`src/rtl/switch_pkg.sv`:
```
// Shared definitions for the switch ingress path: register map, status bit
// positions and default widths.
package switch_pkg;

  // Default configuration
  localparam int MAX_PORTS      = 12;
  localparam int DEF_NUM_PORTS  = 3;
  localparam int DEF_DATA_W     = 32;
  localparam int DEF_ADDR_W     = 12;
  localparam int DEF_DROP_CNT_W = 16;

  // Register map (4-bit word index)
  localparam logic [3:0] REG_STATUS    = 4'd0;
  localparam logic [3:0] REG_PORT_BASE = 4'd1;
  localparam logic [3:0] REG_CLEAR     = 4'd13;
  localparam logic [3:0] REG_RDEN      = 4'd14;
  localparam logic [3:0] REG_WREN      = 4'd15;

  // Status word layout; port_full overlays the low bits
  localparam int STATUS_WREN_BIT = 8;
  localparam int STATUS_RDEN_BIT = 9;

  // Register index of ingress port p
  function automatic logic [3:0] port_reg_addr(input int p);
    return REG_PORT_BASE + 4'(p);
  endfunction

endpackage

```
`src/rtl/ingress_port_ctrl.sv`:
```
// One ingress port: circular write pointer, occupancy/full against the
// scheduler read pointer, overflow drop counter and registered RAM write port.
// Optional macro INGRESS_DROP_CNT_EN enables the drop counter register.
module ingress_port_ctrl
  import switch_pkg::*;
#(
  parameter int DATA_W     = DEF_DATA_W,
  parameter int ADDR_W     = DEF_ADDR_W,
  parameter int DROP_CNT_W = DEF_DROP_CNT_W
) (
  input  logic                  clk,
  input  logic                  reset,
  input  logic                  push,
  input  logic [DATA_W-1:0]     push_data,
  input  logic                  clear,
  input  logic [ADDR_W-1:0]     cons_rd_ptr,
  output logic                  wren,
  output logic [ADDR_W-1:0]     wr_addr,
  output logic [DATA_W-1:0]     wr_data,
  output logic                  full,
  output logic [ADDR_W-1:0]     used,
  output logic [DROP_CNT_W-1:0] drop_cnt
);

  logic [ADDR_W-1:0] wr_ptr_reg;
  logic              wren_reg;
  logic [ADDR_W-1:0] wr_addr_reg;
  logic [DATA_W-1:0] wr_data_reg;

  // One slot stays empty so that full and empty are distinguishable
  assign used = wr_ptr_reg - cons_rd_ptr;
  assign full = (used == '1);

  // Accept a push when space remains; a clear empties the port and kills
  // any write strobe that would otherwise follow
  always_ff @(posedge clk or negedge reset) begin
    if (!reset) begin
      wr_ptr_reg  <= '0;
      wren_reg    <= 1'b0;
      wr_addr_reg <= '0;
      wr_data_reg <= '0;
    end else begin
      wren_reg <= 1'b0;
      if (clear) begin
        wr_ptr_reg <= cons_rd_ptr;
      end else if (push && !full) begin
        wren_reg    <= 1'b1;
        wr_addr_reg <= wr_ptr_reg;
        wr_data_reg <= push_data;
        wr_ptr_reg  <= wr_ptr_reg + ADDR_W'(1);
      end
    end
  end

`ifdef INGRESS_DROP_CNT_EN
  logic [DROP_CNT_W-1:0] drop_cnt_reg;

  // Count pushes rejected while full, saturating at all-ones
  always_ff @(posedge clk or negedge reset) begin
    if (!reset) begin
      drop_cnt_reg <= '0;
    end else if (clear) begin
      drop_cnt_reg <= '0;
    end else if (push && full && (drop_cnt_reg != '1)) begin
      drop_cnt_reg <= drop_cnt_reg + DROP_CNT_W'(1);
    end
  end

  assign drop_cnt = drop_cnt_reg;
`else
  assign drop_cnt = '0;
`endif

  assign wren    = wren_reg;
  assign wr_addr = wr_addr_reg;
  assign wr_data = wr_data_reg;

endmodule

```
`src/rtl/switch_ingress_writer.sv`:
```
// Avalon-MM slave front end: decodes host writes into per-port pushes into
// circular input RAMs, port clears and scheduler control bits, and returns
// status / occupancy words on reads.
// Optional macro INGRESS_DROP_CNT_EN enables per-port drop counters.
module switch_ingress_writer
  import switch_pkg::*;
#(
  parameter int NUM_PORTS  = DEF_NUM_PORTS,
  parameter int DATA_W     = DEF_DATA_W,
  parameter int ADDR_W     = DEF_ADDR_W,
  parameter int DROP_CNT_W = DEF_DROP_CNT_W
) (
  input  logic                          clk,
  input  logic                          reset,
  input  logic                          chipselect,
  input  logic                          write,
  input  logic                          read,
  input  logic [3:0]                    address,
  input  logic [31:0]                   writedata,
  output logic [31:0]                   readdata,
  output logic [NUM_PORTS-1:0]          ram_wren,
  output logic [NUM_PORTS*ADDR_W-1:0]   ram_wr_addr,
  output logic [NUM_PORTS*DATA_W-1:0]   ram_wr_data,
  input  logic [NUM_PORTS*ADDR_W-1:0]   cons_rd_ptr,
  output logic [NUM_PORTS-1:0]          port_full,
  output logic                          write_enable,
  output logic                          read_enable
);

  if (NUM_PORTS < 1 || NUM_PORTS > MAX_PORTS) begin : g_bad_num_ports
    $error("switch_ingress_writer: NUM_PORTS must be in 1..12");
  end
  if (ADDR_W > 16 || DROP_CNT_W > 16 || DATA_W > 32) begin : g_bad_widths
    $error("switch_ingress_writer: ADDR_W/DROP_CNT_W must be <= 16, DATA_W <= 32");
  end

  logic                  wr_acc;
  logic                  rd_acc;
  logic [NUM_PORTS-1:0]  full_vec;
  logic [ADDR_W-1:0]     used_arr [NUM_PORTS];
  logic [DROP_CNT_W-1:0] drop_arr [NUM_PORTS];
  logic                  write_enable_reg;
  logic                  read_enable_reg;
  logic [31:0]           readdata_reg;
  logic [31:0]           readdata_next;

  assign wr_acc = chipselect & write;
  assign rd_acc = chipselect & read;

  for (genvar gi = 0; gi < NUM_PORTS; gi++) begin : g_port
    ingress_port_ctrl #(
      .DATA_W     (DATA_W),
      .ADDR_W     (ADDR_W),
      .DROP_CNT_W (DROP_CNT_W)
    ) u_port (
      .clk         (clk),
      .reset       (reset),
      .push        (wr_acc && (address == port_reg_addr(gi))),
      .push_data   (writedata[DATA_W-1:0]),
      .clear       (wr_acc && (address == REG_CLEAR) && writedata[gi]),
      .cons_rd_ptr (cons_rd_ptr[gi*ADDR_W +: ADDR_W]),
      .wren        (ram_wren[gi]),
      .wr_addr     (ram_wr_addr[gi*ADDR_W +: ADDR_W]),
      .wr_data     (ram_wr_data[gi*DATA_W +: DATA_W]),
      .full        (full_vec[gi]),
      .used        (used_arr[gi]),
      .drop_cnt    (drop_arr[gi])
    );
  end

  // Full flags read low while reset is held, whatever the read pointers are
  assign port_full = full_vec & {NUM_PORTS{reset}};

  // Scheduler control bits written from the bus
  always_ff @(posedge clk or negedge reset) begin
    if (!reset) begin
      write_enable_reg <= 1'b0;
      read_enable_reg  <= 1'b0;
    end else if (wr_acc) begin
      if (address == REG_WREN) write_enable_reg <= writedata[0];
      if (address == REG_RDEN) read_enable_reg  <= writedata[0];
    end
  end

  // Read word selection from current (pre-edge) state
  always_comb begin
    readdata_next = '0;
    case (address)
      REG_STATUS: begin
        readdata_next[STATUS_RDEN_BIT] = read_enable_reg;
        readdata_next[STATUS_WREN_BIT] = write_enable_reg;
        readdata_next[NUM_PORTS-1:0]   = port_full;
      end
      REG_RDEN: readdata_next[0] = read_enable_reg;
      REG_WREN: readdata_next[0] = write_enable_reg;
      default: begin
        for (int p = 0; p < NUM_PORTS; p++) begin
          if (address == port_reg_addr(p)) begin
            readdata_next = {16'(drop_arr[p]), 16'(used_arr[p])};
          end
        end
      end
    endcase
  end

  // Registered read data, held between reads
  always_ff @(posedge clk or negedge reset) begin
    if (!reset) begin
      readdata_reg <= '0;
    end else if (rd_acc) begin
      readdata_reg <= readdata_next;
    end
  end

  assign readdata     = readdata_reg;
  assign write_enable = write_enable_reg;
  assign read_enable  = read_enable_reg;

endmodule
```
`config.mk`:
```
export PLATFORM = asap7
export DESIGN_NAME = switch_ingress_writer
export DESIGN_NICKNAME = d
export VERILOG_FILES = /design/src/rtl/switch_pkg.sv /design/src/rtl/ingress_port_ctrl.sv /design/src/rtl/switch_ingress_writer.sv
export SDC_FILE = /design/constraint.sdc
export NUM_CORES = 1
export LEC_CHECK = 0
export BUFFER_PORTS_ARGS = -buffer_cell BUFx2_ASAP7_75t_R
export CAP_MARGIN = 40
export CORE_ASPECT_RATIO = 0.6
export CORE_MARGIN = 0.75
export CORE_UTILIZATION = 52
export CORNER = TC
export CTS_CLUSTER_SIZE = 28
export DETAILED_ROUTE_END_ITERATION = 8
export PLACE_DENSITY_LB_ADDON = 0.12
export SYNTH_ARGS = -nofsm -noshare
export SYNTH_HDL_FRONTEND = slang
export SYNTH_SLANG_ARGS = --single-unit
```
`constraint.sdc`:
```
# times in ps, capacitances in fF
create_clock -name clk -period 450 [get_ports clk]
set_input_delay 22.5 -clock clk [delete_from_list [all_inputs] [get_ports clk]]
set_output_delay 22.5 -clock clk [all_outputs]
set_load 10 [all_outputs]
```
**After elaboration in Yosys (flattened, before gate mapping)**

Cells that the tools add are included.

- Bits of input ports: 77
- Memories kept: 0
- Bits in registers: 205
- Bits in latches: 0
- Output and inout port bits: 172
- Word-level logic and storage cells: 80
- RAM bits: 0
- Bits in read-only memories: 0

- Multipliers: 0
- Bitwise operators: 6
- Shifts and indexed selects: 0
- Divide/modulo/power cells: 0
- Reductions and logical operators: 24
- Equality and inequality tests: 9
- Add/sub/neg operators: 6
- Muxes and demuxes: 20
- $lt $le $gt $ge: 0

Operators with widths:

| kind | count |
|---|---|
| $mux W12 | 7 |
| $mux W32 | 2 |
| $add A12 B1 Y12 const B | 3 |
| $eq A12 B12 Y1 const B | 3 |
| $sub A12 B12 Y12 | 3 |
| $mux W22 | 1 |
| $eq A4 B4 Y1 const B | 3 |
| $logic_and A1 B1 Y1 | 10 |
| $reduce_and A2 Y1 | 5 |
| $eq A4 B2 Y1 const B | 2 |
| $pmux W2 S2 | 2 |
| $mux W1 | 6 |
| $reduce_bool A2 Y1 | 3 |
| $mux W5 | 1 |
| $eq A4 B1 Y1 const B | 1 |
| $logic_not A4 Y1 | 1 |
| $and A3 B3 Y3 | 1 |
| $logic_not A1 Y1 | 3 |
| $not A1 Y1 | 3 |
| $pmux W1 S3 | 1 |
| $reduce_or A3 Y1 | 1 |
| $and A1 B1 Y1 | 2 |
| $reduce_or A2 Y1 | 1 |

**Longest topological paths before layout**

Gate-level depths: netlist (run 1).

- Depth after elaboration: 6
- Gate-level depth with buffers: 13
- Gate-level depth less buffers: 12

**Modules after synthesis**

Synthesis (run 1) repeated with hierarchy kept, for this count alone.

- Cells, all modules: 1386
- Area total of the unflattened synthesis: 191.727 µm²

Modules (own cells, without submodules):

| module | times used | cells each | sequential area each (µm²) | area an instance (µm²) |
|---|---|---|---|---|
| ingress_port_ctrl | 3 | 374 | 21.608 | 52.488 |
| switch_ingress_writer | 1 | 264 | 11.372 | 34.263 |

**Least setup slack after synthesis (run 1)**

OpenSTA, ideal clock, no wires.

- Kind: register -> register
- From: reg g_port[0].u_port.wr_ptr_reg[0]
- To: reg g_port[0].u_port.wr_ptr_reg[6]
- Stages on the path, launching flop included: 14
- Path buffers: 2
- Setup time: 19.0 ps
- Path slack: -39.0 ps
- Arrival time: 470.0 ps
- Required time: 431.0 ps
- Period minus slack after synthesis: 489.0 ps
- Cells stage by stage: DFFASRHQNx1 > AND2x2 > FAx1 > XNOR2x2 > XNOR2x2 > OR3x1 > OR4x1 > AO211x2 > OR5x1 > BUFx6f > NAND2x2 > BUFx3 > OR2x2 > AO31x2

- Longest elaborated chain between the ends: 5
- Elaborated cells on any way between the ends: 8
- Those cells by class: add/sub (2); eq/ne (1); mux (2); reduce/logical (3)

Ends and longest elaborated chain:

| what | line | source |
|---|---|---|
| from (decl) | ingress_port_ctrl.sv:25 | `logic [ADDR_W-1:0] wr_ptr_reg;` |
| from (signal assigned) | ingress_port_ctrl.sv:45 | `wr_ptr_reg <= cons_rd_ptr;` |
| from (signal assigned) | ingress_port_ctrl.sv:50 | `wr_ptr_reg <= wr_ptr_reg + ADDR_W'(1);` |
| $sub A12 B12 Y12 | ingress_port_ctrl.sv:31 | `assign used = wr_ptr_reg - cons_rd_ptr;` |
| $eq A12 B12 Y1 | ingress_port_ctrl.sv:32 | `assign full = (used == '1);` |
| $logic_not A1 Y1 | ingress_port_ctrl.sv:46 | `end else if (push && !full) begin` |
| $logic_and A1 B1 Y1 | ingress_port_ctrl.sv:46 |  |
| $reduce_bool A2 Y1 (no source line) | n/a |  |

Several ways; a longest one is shown, not always the timed one. The select of a mux whose other input is x is not followed.
A chain may end at the register's enable or synchronous reset.

**Worst setup path after layout (run 1)**

- From: reg g_port[0].u_port.wr_ptr_reg[0]
- To: out port_full[0]

- Longest elaborated chain between the ends: 3

Ends and longest elaborated chain:

| what | line | source |
|---|---|---|
| $sub A12 B12 Y12 | ingress_port_ctrl.sv:31 |  |
| $eq A12 B12 Y1 | ingress_port_ctrl.sv:32 |  |
| $and A3 B3 Y3 | switch_ingress_writer.sv:72 | `assign port_full = full_vec & {NUM_PORTS{reset}};` |
| to (decl) | switch_ingress_writer.sv:25 | `output logic [NUM_PORTS-1:0] port_full,` |

Every way passes these cells.

==> impl_metrics.yaml, run 1 <==
routing:
  wire_per_inst_um: 2.31
  drtIter0Drc: 388
  drt_pass1_iterations: 4
  vias: 14669
  drc: 0
  via_per_inst: 7.20
  drtAntennaViolNets: 0
  wl_um: 4700
pwr:
  ir_drop_uv: 3190
  leakage_nw: 204
  finalPower_mw: 2.33
  power-per-cell-area_nw_per_um2: 9900
logic_synthesis:
  ys_top_cells_by_count: "198 x INVx1, 185 x DFFASRHQNx1, 136 x AO21x1"
  synth_area_leader_cell: "DFFASRHQNx1"
  netlist-cell-type-count: 51
  yosys_most_used_dff: "DFFASRHQNx1"
  synth_most_common_cell: "INVx1"
  yosys-top-cells-area: "DFFASRHQNx1 41%, AO21x1 7.0%, AND3x1 6.0%, INVx1 5.1%, XNOR2x2 4.2%"
  postSynthAreaPerCell_um2: 0.136
  synthArstFlopShare: 1.00
  ys_seq_area_frac: 0.411
  synth.ff_latch_count: 185
  syn_inst: 1251
  yosys_warnings: 1
  syn-cell-area_um2: 170
  synth_top_cell_area_share: 0.411
floorplan:
  die_x_um: 24.9
  initial_core_util: 0.531
  rows: 51
  die_h_um: 15.5
  dieArea_um2: 386
  design.core.area_um2: 321
  io_pins: 249
timing:
  hold_viol: 4
  finClkSkew_ps: 7.71
  hold_ws_ps: -0.782
  fmax_ghz: 2.02
  slew_viol_final: 0
  fin_ws_ps: -45.8
  rsz0062_at_grt: "true"
  finalSetupViolCount: 162
  relSlewSlack: 0.211
  fin_crit_ps: 496
  fin_crit_sh: 1.10
  tightest_slew_ps: 252
cts:
  cts_tree: "done"
  cts_buffers: 17
  htree_levels: 4
  clk_latency_ps: 82
  cts.clk_slew.worst_paths_ps: 18
  clock_path_buffers: 2
  cts.sinks: 185
  root_buffer: "BUFx8"
placement:
  io_buffers: 228
  dp_hpwl_um: 3070
  place_area_um2: 199
  gp_congestion: 0.578
global_routing:
  grt_pass1_vias: 13140
  gr-usage-all-layers: 0.146
  grt_overflow: 0
  grt_pass1_wl_um: 7060
  grt_max_degree: 85
setup_path:
  arrival_ps: 473
  path_cells: "AND2x2 > FAx1 > XNOR2x2 > XNOR2x2 > OR3x1 > OR4x1 > OR5x1 > OR4x1 > NOR2x1 > BUFx6f"
  worstPathRequired_ps: 428
  critical_path_class: "reg -> out"
  slowest_stage: "DFFASRHQNx1"
  path_max_fanout: 2
  crit_path_end_kind: "primary output"
  max_stage_delay_ps: 61
  worstSetupStartpointType: "flip-flop"
layout:
  diodes: 0
  nets: 2002
  drive_above_1_share: 0.453
  fin_util: 0.733
  design_area_um2: 236
  largest_reg_flops: 96
  area_delta_synth_final_pct: 38.1
outcome:
  status: "finished, violations left"
  violations: "negative hold slack, negative setup slack"
job:
  drv_cap: 0
min_path:
  min_path_type: "in -> async"
[worst max-delay path, delay by kind of cell (launching register included)]
family	cells	cell delay (ps)
adders and majority gates	1	32
and+or+nand+nor	6	201
xor gates and xnor gates	2	72
buffers and inverters	1	26
DFF	1	61
[kinds of logic after synthesis]
family	synth area share
flops	0.411
fa+ha+maj	0.0174
xor+xnor	0.0719
other cells	0.000513
buf+inv	0.0995
compound gates	0.202
simple gates	0.197
[final cells by class]
type	instances	area (µm²)
sequential	185	70.1
clock buffer	17	5.31
fill	1596	85.7
timing repair buffer	544	49.3
tap	102	2.97
multi-input combinational	767	86.0
inverter	200	8.85
timing repair inverter	2	0.219
clock inverter	15	3.72
tie	205	8.97
[metal layers]
layer / routed length (µm) / track usage / part of all wire / up-vias
M1: - / - / - / 5248
M2: 1710 / 0.370 / 0.36 / 7951
M3: 2140 / 0.270 / 0.45 / 1250
M4: 676 / 0.0449 / 0.14 / 220
M5: 179 / 0.0333 / 0.038 / 0
M6: 0 / 0 / 0 / 0
M7: 0 / 0 / 0 / -
[path summary, 6_finish.rpt]
path | slack (ps) | to | depth (start not counted) | startpoint
worst max-delay path | -46 | port_full[0] | 10 | g_port[0].u_port.wr_ptr_reg[0]
worst min-delay path | -0.8 | g_port[1].u_port.wren | 4 | reset
worst max register to register | -40 | g_port[0].u_port.wr_addr[1] | 13 | g_port[0].u_port.wr_ptr_reg[0]
worst min register to register | 58 | g_port[2].u_port.wr_addr[2] | 1 | g_port[2].u_port.wr_addr[2]
max in group asynchronous | 351 | g_port[2].u_port.wr_addr[3] | 4 | reset
min in group clk | 4 | g_port[2].u_port.wr_ptr_reg[8] | 3 | cons_rd_ptr[32]
[power by group]
part | total, mW | switching (mW) | internal [mW]
clock network | 0.529 | 0.249 | 0.280
registers | 0.634 | 0.0819 | 0.552
logic | 1.17 | 0.696 | 0.472
[layout by cell type (no fill, tap or decap), types with 26 or more instances in the layout]
master       Yosys  final
AND2x2          34     32
AND3x1         116    116
AO21x1         136    136
BUFx12f          1     27
BUFx2           69    386
BUFx3           18     84
BUFx6f           8     44
DFFASRHQNx1    185    185
INVx1          198    198
NAND2x1         60     50
NOR2x1          60     28
NOR2x2           1     33
OA211x2         26     26
OA21x2          45     45
OR2x2           28     28
OR3x1           27     27
TIEHIx1          1    185
XNOR2x2         45     45
XOR2x2          26     26
[per-stage QoR]
stage / hold slack [ps] / instances / setup slack [ps] / TNS [ps]
after floorplan: 1.34 / 1454 / -30.8 / -1118
after global placement: 42.7 / 1768 / -11.3 / -99.3
after detailed placement: 42.8 / 1768 / -16.0 / -312
after CTS: 0.259 / 2016 / -45.2 / -3712
after global routing: 0.712 / 2037 / -53.0 / -5985
final: -0.782 / 2037 / -45.8 / -4371
[repair_timing]
item	in CTS	in global routing
gates cloned	20	6
setup endpoints to repair	119	176
gates resized for setup	105	85
endpoints found under the hold margin	174	2
setup buffers	35	22
hold buffers	161	1
pin swaps	82	66
No activity file was read; power rests on OpenSTA's default activity.
==> run 2, diff against run 1 <==
Settings changed: CELL_PAD_IN_SITES_DETAIL_PLACEMENT set to 1, CELL_PAD_IN_SITES_GLOBAL_PLACEMENT set to 1, CORE_UTILIZATION 52 to 45.
Clock period 450 ps to 460 ps, I/O delays scaled along.
==> run 2 against run 1 <==
Net effect: the flow finishes with violations (negative setup slack); global-route usage fell by 0.89 points; largest power group unchanged; count of clock-buffer cells in the layout increased by 1; via count is 2.6% higher; flip-flop and latch count unchanged; power decreased by 2.4%; register-to-register slack got worse by 8 ps; wire length grew 13%; hold slack better by 3.3 ps; sequential share of layout area is essentially flat; die area is 14% higher.
==> impl_metrics.yaml, run 2 (same netlist as run 1, synthesis figures left out) <==
placement:
  dp_hpwl_um: 3330
  place_ws_ps: -18.1
  place_area_um2: 198
  io_buffers: 228
  gp_congestion: 0.567
setup_path:
  path_cells: "AND2x2 > FAx1 > XNOR2x2 > XNOR2x2 > OR3x1 > OR4x1 > BUFx3 > AO211x2 > OR5x1 > BUFx3 > NAND2x2 > BUFx6f > BUFx6f > AO21x1"
  path_buf_inv: 4
  critPathCapture: "g_port[0].u_port.wr_data[29]"
  critical_path_class: "reg -> reg"
  slowest_stage: "DFFASRHQNx1"
  timing.rr.end: "g_port[0].u_port.wr_data[29]"
  startpoint: "g_port[0].u_port.wr_ptr_reg[0]"
  crit_path_end_kind: "flip-flop"
  crit_cells: 14
  r2r-start: "g_port[0].u_port.wr_ptr_reg[0]"
  crit_family: "simple AND/OR/NAND/NOR gates"
  path_max_fanout: 6
  arrival_ps: 567
  worstSetupStartpointType: "flip-flop"
  reg2regPathDepth: 14
  r2r_slack_ps: -48
  worstPathRequired_ps: 519
  max_stage_delay_ps: 62
cts:
  clk_latency_ps: 84
  htree_levels: 4
  cts.clk_slew.worst_paths_ps: 17
  root_buffer: "BUFx8"
  cts_tree: "done"
  cts.sinks: 185
  cts_buffers: 17
  clock_path_buffers: 2
routing:
  vias: 15051
  wire_per_inst_um: 2.58
  drtIter0Drc: 433
  drc: 0
  drtAntennaViolNets: 0
  via_per_inst: 7.29
  wl_um: 5320
  drt_pass1_iterations: 4
global_routing:
  grt_pass1_vias: 13539
  grt_max_degree: 74
  grt_overflow: 0
  grt_pass1_wl_um: 7600
  gr-usage-all-layers: 0.137
pwr:
  leakage_nw: 205
  ir_drop_uv: 3860
  power-per-cell-area_nw_per_um2: 9650
  finalPower_mw: 2.28
timing:
  fin_crit_sh: 1.10
  slew_viol_final: 0
  tightest_slew_ps: 176
  setup_tns_ps: -4650
  fin_crit_ps: 508
  rsz0062_at_grt: "true"
  finClkSkew_ps: 11.0
  fin_ws_ps: -47.7
  finalSetupViolCount: 166
  relSlewSlack: 0.449
  fmax_ghz: 1.97
  hold_viol: 0
layout:
  mostFrequentLayoutCells: "387 x BUFx2, 198 x INVx1, 185 x DFFASRHQNx1, 185 x TIEHIx1, 136 x AO21x1"
  diodes: 0
  final_common_cell: "BUFx2"
  drive_above_1_share: 0.450
  area_delta_synth_final_pct: 38.3
  largest_reg_flops: 96
  nets: 1993
  design_area_um2: 236
floorplan:
  dieArea_um2: 441
  design.core.area_um2: 373
  rows: 55
  die_x_um: 26.6
  die_h_um: 16.6
  io_pins: 249
  initial_core_util: 0.457
outcome:
  violations: "negative setup slack"
  status: "finished, violations left"
job:
  drv_cap: 0
min_path:
  min_path_type: "in -> reg"
run 2: worst min path at each step:
stage / start / end / slack [ps] / cells after the start
floorplan: reset / g_port[0].u_port.wr_addr[0] / 2 / 0
global placement: writedata[12] / g_port[1].u_port.wr_data[12] / 51 / 2
detailed placement: writedata[13] / g_port[1].u_port.wr_data[13] / 51 / 2
CTS: reset / g_port[1].u_port.wr_addr[1] / 0.4 / 3
global route: cons_rd_ptr[19] / g_port[1].u_port.wr_ptr_reg[7] / 0.7 / 4
finish: cons_rd_ptr[19] / g_port[1].u_port.wr_ptr_reg[7] / 2 / 4
run 2: worst reg2reg max path, stage delays in order, from the launching register on:
cell	delay (ps)
DFFASRHQNx1	62
AND2x2	30
FAx1	33
XNOR2x2	46
XNOR2x2	27
OR3x1	30
OR4x1	38
BUFx3	22
AO211x2	22
OR5x1	49
BUFx3	27
NAND2x2	28
BUFx6f	32
BUFx6f	22
AO21x1	20
run 2: timing repair:
| action | 4_1_cts | 5_1_grt |
|---|---|---|
| setup endpoints to repair | 65 | 175 |
| gates cloned | 15 | 12 |
| endpoints found under the hold margin | 203 | 11 |
| pin swaps | 87 | 49 |
| hold buffers | 161 | 3 |
| setup buffers | 35 | 32 |
run 2: cell type report:
type	instances	area [µm²]
multi-input combinational	768	86.1
timing repair buffer	535	49.1
timing repair inverter	1	0.146
sequential	185	70.1
fill	2818	137
tap	138	4.02
clock inverter	14	3.05
inverter	200	8.86
clock buffer	18	5.51
tie	205	8.97
run 2: layer usage:
| layer | GRT usage | routed length, µm |
|---|---|---|
| M2 | 0.346 | 2030 |
| M3 | 0.263 | 2500 |
| M4 | 0.0344 | 616 |
| M5 | 0.0279 | 170 |
| M6 | 0 | 0 |
| M7 | 0 | 0 |
run 2: power by group:
group / switching (mW) / leakage [nW] / internal [mW]
logic: 0.686 / 162 / 0.441
clock network: 0.247 / 11.3 / 0.282
registers: 0.0811 / 31.8 / 0.539
run 2: per-stage QoR:
stage | cells | hold WS (ps) | utilization
floorplan | 1454 | 1.84 | -
global placement | 1782 | 51.2 | 0.531
detailed placement | 1782 | 51.2 | 0.531
CTS | 2025 | 0.362 | 0.607
global route | 2064 | 0.744 | 0.632
finish | 2064 | 2.47 | 0.632
